### src/rtl/systolic_tile_scheduler.sv
// rtl/systolic_tile_scheduler.sv - SP-polled GEMM tile job sequencer for the 8x8 systolic array (optional perf counter: SCHED_PERF_CNT_EN)
module systolic_tile_scheduler #(
  parameter int TILE    = 8,
  parameter int DIM_W   = 16,
  parameter int MAX_DIM = 256,
  parameter int ADDR_W  = 32
) (
  input  logic              clk,
  input  logic              reset,
  output logic [ADDR_W-1:0] sp_addr_b,
  output logic [31:0]       sp_wdata_b,
  output logic [3:0]        sp_we_b,
  input  logic [31:0]       sp_rdata_b,
  output logic              tile_valid,
  input  logic              tile_ready,
  input  logic              tile_done,
  output logic              tile_mode,
  output logic [ADDR_W-1:0] tile_a_base,
  output logic [ADDR_W-1:0] tile_w_base,
  output logic [ADDR_W-1:0] tile_o_base,
  output logic [ADDR_W-1:0] a_stride,
  output logic [ADDR_W-1:0] wo_stride,
  output logic              acc_clear,
  output logic              busy
);

  localparam logic [ADDR_W-1:0] ADDR_START  = ADDR_W'(0);
  localparam logic [ADDR_W-1:0] ADDR_STATUS = ADDR_W'(100);
`ifdef SCHED_PERF_CNT_EN
  localparam logic [ADDR_W-1:0] ADDR_PERF   = ADDR_W'(104);
`endif

  typedef enum logic [2:0] {S_IDLE, S_CFG, S_ISSUE, S_WAIT, S_FIN, S_HOLD} state_t;

  state_t            state, state_n;
  logic              poll, rd_ok, polling, sample;
  logic [2:0]        cfg_cnt;
  logic              mode;
  logic [DIM_W-1:0]  m_dim, k_dim, n_dim;
  logic [DIM_W-1:0]  mi, ni, ki, mi_n, ni_n, ki_n;
  logic [DIM_W-1:0]  mi_step, ni_step, ki_step;
  logic              mi_wrap, ni_wrap, ki_wrap, last_tile, cfg_bad;
  logic [1:0]        status, status_n;
  logic [ADDR_W-1:0] sp_addr_n;
  logic [31:0]       sp_wdata_n;
  logic [3:0]        sp_we_n;
  logic              fin_write;
`ifdef SCHED_PERF_CNT_EN
  logic [31:0]       perf_cnt;
  logic              fin_step;
`endif

  function automatic logic dim_bad(input logic [DIM_W-1:0] d);
    return (d == '0) || ((d % DIM_W'(TILE)) != '0) || (d > DIM_W'(MAX_DIM));
  endfunction

  assign cfg_bad = dim_bad(m_dim) || dim_bad(k_dim) || dim_bad(n_dim);

  // The SP address is held constant while polling, so rdata is valid once the
  // same read has been on the port for a full cycle; poll halves the rate.
  assign polling = (state == S_IDLE) || (state == S_HOLD);
  assign sample  = poll && rd_ok;

  assign mi_step = mi + DIM_W'(TILE);
  assign ni_step = ni + DIM_W'(TILE);
  assign ki_step = ki + DIM_W'(TILE);
  assign mi_wrap = (mi_step == m_dim);
  assign ni_wrap = (ni_step == n_dim);
  assign ki_wrap = (ki_step == k_dim);
  assign last_tile = mi_wrap && ni_wrap && ki_wrap;

  assign busy        = (state != S_IDLE);
  assign tile_valid  = (state == S_ISSUE);
  assign tile_mode   = mode;
  assign acc_clear   = ((state == S_ISSUE) || (state == S_WAIT)) && (ki == '0);
  assign tile_a_base = (ADDR_W'(mi) * ADDR_W'(k_dim) + ADDR_W'(ki)) << 2;
  assign tile_w_base = (ADDR_W'(ki) * ADDR_W'(n_dim) + ADDR_W'(ni)) << 2;
  assign tile_o_base = (ADDR_W'(mi) * ADDR_W'(n_dim) + ADDR_W'(ni)) << 2;
  assign a_stride    = ADDR_W'(k_dim) << 2;
  assign wo_stride   = ADDR_W'(n_dim) << 2;

  // Next tile indices: OS walks ki fastest then ni then mi; WS walks mi, ni, ki
  always_comb begin
    mi_n = mi;
    ni_n = ni;
    ki_n = ki;
    if (mode) begin
      ki_n = ki_wrap ? '0 : ki_step;
      if (ki_wrap) ni_n = ni_wrap ? '0 : ni_step;
      if (ki_wrap && ni_wrap) mi_n = mi_wrap ? '0 : mi_step;
    end else begin
      mi_n = mi_wrap ? '0 : mi_step;
      if (mi_wrap) ni_n = ni_wrap ? '0 : ni_step;
      if (mi_wrap && ni_wrap) ki_n = ki_wrap ? '0 : ki_step;
    end
  end

  // Next state and next SP port contents; the port registers show what each state does
  always_comb begin
    state_n    = state;
    status_n   = status;
    sp_addr_n  = sp_addr_b;
    sp_wdata_n = sp_wdata_b;
    sp_we_n    = 4'b0000;
    fin_write  = 1'b0;
    case (state)
      S_IDLE: begin
        if (sample && (sp_rdata_b != 32'd0)) begin
          state_n    = S_CFG;
          sp_addr_n  = ADDR_START;
          sp_wdata_n = 32'd0;
          sp_we_n    = 4'b1111;
        end
      end
      S_CFG: begin
        if (cfg_cnt < 3'd4) sp_addr_n = ADDR_W'({cfg_cnt + 3'd1, 2'b00});
        if (cfg_cnt == 3'd6) begin
          if (cfg_bad) begin
            state_n   = S_FIN;
            status_n  = 2'd2;
            fin_write = 1'b1;
          end else begin
            state_n = S_ISSUE;
          end
        end
      end
      S_ISSUE: begin
        if (tile_ready) state_n = S_WAIT;
      end
      S_WAIT: begin
        if (tile_done) begin
          if (last_tile) begin
            state_n   = S_FIN;
            status_n  = 2'd1;
            fin_write = 1'b1;
          end else begin
            state_n = S_ISSUE;
          end
        end
      end
      S_FIN: begin
`ifdef SCHED_PERF_CNT_EN
        if (!fin_step) begin
          sp_addr_n  = ADDR_STATUS;
          sp_wdata_n = {30'd0, status};
          sp_we_n    = 4'b1111;
        end else begin
          state_n = S_HOLD;
        end
`else
        state_n = S_HOLD;
`endif
      end
      S_HOLD: begin
        if (sample && (sp_rdata_b == 32'd0)) begin
          state_n   = S_IDLE;
          sp_addr_n = ADDR_START;
        end
      end
      default: state_n = S_IDLE;
    endcase
    if (fin_write) begin
      sp_we_n = 4'b1111;
`ifdef SCHED_PERF_CNT_EN
      sp_addr_n  = ADDR_PERF;
      sp_wdata_n = perf_cnt;
`else
      sp_addr_n  = ADDR_STATUS;
      sp_wdata_n = {30'd0, status_n};
`endif
    end
  end

  // State, SP port, config capture and tile index registers
  always_ff @(posedge clk) begin
    if (reset) begin
      state      <= S_IDLE;
      status     <= 2'd0;
      sp_addr_b  <= '0;
      sp_wdata_b <= 32'd0;
      sp_we_b    <= 4'b0000;
      poll       <= 1'b0;
      rd_ok      <= 1'b0;
      cfg_cnt    <= 3'd0;
      mode       <= 1'b0;
      m_dim      <= '0;
      k_dim      <= '0;
      n_dim      <= '0;
      mi         <= '0;
      ni         <= '0;
      ki         <= '0;
    end else begin
      state      <= state_n;
      status     <= status_n;
      sp_addr_b  <= sp_addr_n;
      sp_wdata_b <= sp_wdata_n;
      sp_we_b    <= sp_we_n;
      poll       <= (polling && (state_n == state)) ? ~poll : 1'b0;
      rd_ok      <= polling && (state_n == state) && (sp_we_b == 4'b0000);
      cfg_cnt    <= (state == S_CFG) ? cfg_cnt + 3'd1 : 3'd0;
      if (state == S_CFG) begin
        case (cfg_cnt)
          3'd2:    mode  <= sp_rdata_b[0];
          3'd3:    m_dim <= sp_rdata_b[DIM_W-1:0];
          3'd4:    k_dim <= sp_rdata_b[DIM_W-1:0];
          3'd5:    n_dim <= sp_rdata_b[DIM_W-1:0];
          default: ;
        endcase
        mi <= '0;
        ni <= '0;
        ki <= '0;
      end else if ((state == S_WAIT) && tile_done) begin
        mi <= mi_n;
        ni <= ni_n;
        ki <= ki_n;
      end
    end
  end

`ifdef SCHED_PERF_CNT_EN
  // Saturating cycle count from CFG entry until FIN; fin_step splits FIN into two writes
  always_ff @(posedge clk) begin
    if (reset) begin
      perf_cnt <= 32'd0;
      fin_step <= 1'b0;
    end else begin
      fin_step <= (state == S_FIN);
      if ((state == S_IDLE) && (state_n == S_CFG)) begin
        perf_cnt <= 32'd0;
      end else if (((state == S_CFG) || (state == S_ISSUE) || (state == S_WAIT)) &&
                   (perf_cnt != 32'hFFFF_FFFF)) begin
        perf_cnt <= perf_cnt + 32'd1;
      end
    end
  end
`endif

endmodule

### config.mk
export PLATFORM = ihp-sg13g2
export DESIGN_NAME = systolic_tile_scheduler
export DESIGN_NICKNAME = d
export VERILOG_FILES = /design/src/rtl/systolic_tile_scheduler.sv
export SDC_FILE = /design/constraint.sdc
export NUM_CORES = 2
export LEC_CHECK = 0
export BUFFER_PORTS_ARGS = -buffer_cell sg13g2_buf_2
export CORE_UTILIZATION = 40
export DETAILED_ROUTE_END_ITERATION = 10
export PLACE_DENSITY = 0.55
export RECOVER_POWER = 50
export SYNTH_ARGS = -nofsm -noshare
export SYNTH_HDL_FRONTEND = slang
export SYNTH_SLANG_ARGS = --single-unit
### constraint.sdc
create_clock -name clk -period 3.7 [get_ports clk]
set_input_delay 0 -clock clk [delete_from_list [all_inputs] [get_ports clk]]
set_output_delay 0 -clock clk [all_outputs]
set_load 0.01 [all_outputs]
After elaboration in Yosys (flattened, before gate mapping). Index checks and enable logic that the tools add are counted.

$add $sub $neg: 7. Multipliers: 3. Divide/modulo/power cells: 0. Order comparisons: 4. Eq/ne operators: 22. Shift-type cells: 0. Muxes and demuxes: 39. Bitwise logic cells: 3. Reduce and logical (&&, ||, !) cells: 52.

Operator list (count): 2-to-1 mux 16 bit (10); 2-to-1 mux 32 bit (3); case mux 32 bit (3 select lines) (1); adder 30 x 16 -> 30 bit (3); multiplier 16 x 16 -> 30 bit (3); zero test 16 bit (4); adder 16 x 4 -> 16 bit (second input constant) (3); == test 16 bit (3); greater-than comparator 16 x 9 -> 1 bit (second input constant) (3); nonzero test 16 bit (3); zero test 32 bit (1); nonzero test 32 bit (1); 2-to-1 mux 3 bit (7); case mux 3 bit (6 select lines) (1); == test 3 bit (second input constant) (5); 2-to-1 mux 2 bit (7); AND reduction 2 bit (7); == test 3 x 2 -> 1 bit (second input constant) (4); 2-to-1 mux 4 bit (3); logical AND 1 bit (10); logical OR 1 bit (10); != test 2 x 1 -> 1 bit (second input constant) (4); AND reduction 4 bit (2); nonzero test 2 bit (4); other kinds (18) (28).

Flip-flop bits (word level): 145. Bits in latches: 0. Bits in writable memories: 0. Memory bits (read-only): 0. Output and inout port bits: 232. Logic and storage cells: 146. Memories: 0.

Longest topological paths before layout.
Word-level depth: 12. Mapped depth: 38. Gate-level depth less buffers: 27.

Least setup slack after synthesis. Ideal clock, no wire load.

Path type: register to output. Start: reg ki[7]. End: out tile_w_base[31]. Arrival: 4.070 ns. Data required time: 3.700 ns. Setup slack: -0.370 ns. Cell stages (with the launch flop): 36. Buffers on the path: 8. Cell sequence: dfrbpq_1 -> buf_4 -> buf_8 -> nand2_2 -> xnor2_1 -> xnor2_1 -> xnor2_1 -> xor2_1 -> buf_2 -> xor2_1 -> xor2_1 -> buf_4 -> mux2_1 -> a221oi_1 -> xnor2_1 -> mux2_2 -> nand3_1 -> buf_4 -> and2_1 -> buf_2 -> nor4_1 -> a22oi_1 -> nor4_1 -> nor3_2 -> a21o_1 -> buf_4 -> a21oi_2 -> a221oi_1 -> or3_2 -> a221oi_1 -> a221oi_1 -> buf_4 -> a21oi_2 -> mux2_1 -> a21oi_2 -> or3_1.

Cells in the longest elaborated chain, start to end: 2.

RTL lines: from (decl) (line 40) `logic [DIM_W-1:0] mi, ni, ki, mi_n, ni_n, ki_n;`; from (signal assigned) (line 215) `ki <= ki_n;`; multiplier 16 x 16 -> 30 bit (line 77) `assign tile_w_base = (ADDR_W'(ki) * ADDR_W'(n_dim) + ADDR_W'(ni)) << 2;`; adder 30 x 16 -> 30 bit (line 77); to (decl) (line 19) `output logic [ADDR_W-1:0] tile_w_base,`.

Every way passes these cells.

Worst setup path after layout.
Start: reg n_dim[2]. End: out tile_w_base[30].

Cells in the longest elaborated chain, start to end: 2.

RTL lines: from (decl) (line 39) `logic [DIM_W-1:0] m_dim, k_dim, n_dim;`; from (signal assigned) (line 206) `3'd5: n_dim <= sp_rdata_b[DIM_W-1:0];`; multiplier 16 x 16 -> 30 bit (line 77); adder 30 x 16 -> 30 bit (line 77).

Every way passes these cells.

==> summary.md <==
| Metric | Value |
|---|---|
| Status | `complete, but fails checks` |
| Violated checks | `fanout limit, setup timing` |
| Slew Limit Headroom | `0.814` |
| Cts bufs inserted | `17` |
| Gate power share | `0.041` |
| Via density | `5.39` |
| R2r startpoint | `ni[4]` |
| Worst hold endpoint | `state[1]` |
| Htree depth | `4` |
| Reg2reg path depth | `23` |
| Root Driver | `buf_16` |
| Metal2 global-route usage | `0.287` |
| Slowest-stage cell, CP | `nand3_1` |
| Tot Pwr | `~2.7 mW` |
| Internal power | `2.24 mW` |
| Share of layout cells above drive strength 1 | `0.0864` |
| CP arrival | `4.72 ns` |
| Setup Crit Path Kind | `reg -> out` |
| Routed wire length | `176000 um` |
| Clock sinks | `~100` |
| R2r setup slk | `approximately 0.26 ns` |
| Half-perimeter wire length after placement | `149000 um` |
| Post-layout nets | `8092` |
| Clk_skew | `0.0158 ns` |
| IO Pins | `between 200 and 300` |
| Final period util | `1.28` |
| Total GRT Usage | `0.119` |
| Dominant cell by count in the synthesized netlist | `nand2_1` |
| Clock Tree Buf Depth | `2` |
| Leakage | `4950 nW` |
| Mapped Area | `0.0629 mm^2` |
| Clock share of power | `0.394` |
| Initial Util | `0.404` |
| Final Worst Setup Slack | `-1.02 ns` |
| Hold path start | `tile_done` |
| IO Port Bufs | `163` |
| Antenna fix cells | `0` |
| Top cells by count, synth | `nand2_1 (1056), xnor2_1 (913), o21ai_1 (556)` |
| First-pass GRT wire length | `269000 um` |
| Rows | `104` |
| Sequential area share after synthesis | `0.0802` |
| # DRC | `0` |
| FMAX | `0.212 GHz` |
| Count of final max-slew check failures | `0` |
| Largest net degree at the start of global routing | `17` |
| Crit end category | `output port` |
| Vias in the first global route | `41599` |
| Switching pwr | `roughly 0.45 mW` |
| Final-report setup violation count | `30` |
| Final Hold Fails | `0` |
| Die area | `0.186 mm^2` |
| Maximum vdd drop | `11.0 mV` |
| Syn-to-layout area delta | `30.0%` |
| Average instance area after synthesis | `about 11 um^2` |
| Metal4 GRT Util | `0.00302` |
| Cells on Worst Hold Path | `4` |
| Reg area | `~0.0051 mm^2` |
| Metal3 Resource Use GR | `0.194` |
| Main synth FF type | `dfrbpq_1` |
| CTS tree | `built` |
| Unique masters post-synth | `38` |
| Switching power share of the total | `0.168` |
| Grt ovf | `0` |
| Die X | `432 um` |
| Synth area leader | `xnor2_1` |
| Clock Pin Slew Worst Setup and Hold Paths | `0.03 ns` |
| RSZ-0062 raised after global routing | `true` |
| MaxCap Viol Count | `0` |
| Multi-input combinational cell area | `0.0514 mm^2` |
| Max-fanout violation count | `1` |
| Worst path bufs/invs | `6` |
| Filler cell count in the final layout | `9910` |
| Post-Layout Cell Count | `8069` |
| Worst Setup Start Kind | `register` |
| Worst slew pin tran | `0.465 ns` |
| CP delay by family, top | `compound AO/OA/AOI/OAI gates` |
| Period minus WS final | `4.72 ns` |
| Per-cell routed wire length | `21.8 um` |
| Antenna viol nets, final | `0` |
| Synth top area cells | `xnor2_1 (21%), nand2_1 (12%), dfrbpq_1 (8.0%)` |
| Design area | `around 0.082 mm^2` |
| Placed inst area | `0.0772 mm^2` |
| DR pass1 iterations | `5` |
| Seq pwr share | `0.564` |
| CP peak stage delay | `0.23 ns` |
| Power Dens Cells | `32.9 mW/mm^2` |
| Crit-path max FO | `6` |
| Cell count after placement | `7726` |
| Syn. warnings | `1` |
| CP required | `3.70 ns` |
| Placer Congestion | `0.536` |
| Vert. Die Dim | `432 um` |
| Post-synthesis instance total | `roughly 6000` |
| DR vias | `43469` |
| Final setup TNS | `-19.86 ns` |
| Worst skew pair latency | `roughly 0.23 ns` |
| Hold Path Class | `in -> reg` |
| Well Taps | `0` |
| Placeable Area | `about 0.16 mm^2` |
| Initial antenna violation count | `0` |
| Busiest grt layer | `Metal2` |
| Synth Register Bits | `103` |
| First DRT Iteration DRCs | `~2300` |
| Post-synth top area share | `0.211` |
| Reg2reg end | `mi[13]` |
## timing repair
action	in CTS	in global routing
setup buffers	228	147
endpoints found under the setup margin	31	79
pin swaps	179	224
gates cloned	0	0
gates resized for setup	130	154
endpoints found under the hold margin	28	4
hold buffers	14	2
## area by class of cell
cell class                      instances  share of cell area
Clock buffer                           23             0.00996
Clock inverter                          9            0.000599
Inverter                              148             0.00985
Multi-Input combinational cell       4968               0.628
Sequential cell                       103              0.0622
Tie cell                              207              0.0184
Timing Repair Buffer                 2611               0.271
## worst reg2reg max path, stage by stage (launching register included)
cell and delay (ns):
dfrbpq_1 0.22, buf_8 0.11, buf_1 0.12, nand2_2 0.11
nor2_2 0.10, and2_1 0.16, and2_1 0.15, and2_1 0.17
and2_1 0.15, and2_1 0.16, and2_1 0.15, and2_1 0.15
and2_1 0.17, xor2_1 0.13, a21o_1 0.12, a21oi_1 0.11
nor4_2 0.18, buf_1 0.13, a21oi_1 0.06, nand2b_1 0.18
nor2_1 0.15, buf_2 0.16, nand3_1 0.10, a21oi_1 0.10
## registers in the layout, indices dropped and copies added (netlist names)
signal      cells
cfg_cnt         3
k_dim          16
ki             13
m_dim          16
mi             13
n_dim          16
ni             13
poll            1
rd_ok           1
sp_addr_b       4
sp_wdata_b      2
sp_we_b         1
state           3
tile_mode       1
## worst max path at each step
stage,start,end,slack (ns),cells past startpoint
after floorplan,ki[7],tile_w_base[31],-0.36,35
after CTS,ki[7],tile_w_base[30],-0.91,32
final,n_dim[2],tile_w_base[30],-1.02,33
after global placement,mi[5],tile_a_base[30],-0.81,33
after detailed placement,k_dim[2],tile_a_base[31],-0.89,33
after global routing,n_dim[2],tile_w_base[30],-1.42,33
## power by group through the flow
stage | Clock, mW | Sequential [mW] | Combinational, mW
final | 1.06 | 1.52 | 0.112
after global routing | 1.12 | 1.52 | 0.124
after CTS | 1.07 | 1.52 | 0.103
after detailed placement | 0 | 1.53 | 0.0939
after global placement | 0 | 1.53 | 0.0934
after floorplan | 0 | 1.53 | 0.0834
## cell usage in the layout, fill, tap and decap left out, drive strengths merged, types with 25 or more instances in the layout
cell type,n
or3,29
or2,191
nor4,40
inv,157
nor3,87
dfrbpq,103
a21o,86
tielo,104
and3,25
nand2b,131
xnor2,913
a22oi,120
nand3,93
nand3b,38
mux2,34
nand4,62
nor2,410
o21ai,556
buf,2618
a21oi,373
and2,239
tiehi,103
nand2,1066
xor2,291
nor2b,114
a221oi,57
## layer usage
metal	part of all wire	routed length [um]
Metal3	0.44	77200
Metal4	0.047	8240
Metal2	0.51	90500
Metal5	0.00057	100
## stage by stage
stage                     setup slack, ns  hold WS [ns]   util
after floorplan                    -0.362         0.106      -
final                               -1.02        0.0785  0.526
after CTS                          -0.909      0.000125  0.517
after global placement             -0.806         0.213  0.496
after detailed placement           -0.888         0.214  0.496
after global routing                -1.42        0.0339  0.526
## logic make-up (layout without fill, tap and decap cells)
group                     after synthesis  in the layout  synth area share
AOI/OAI and AO/OA                    1192           1192             0.186
other                                   2            207          0.000231
xor gates and xnor gates             1204           1204             0.278
muxes                                  34             34           0.00983
DFF                                   103            103            0.0802
and+or+nand+nor                      2538           2538             0.334
buffers and inverters                 835           2791             0.112
(Power assumes the default switching activity.)
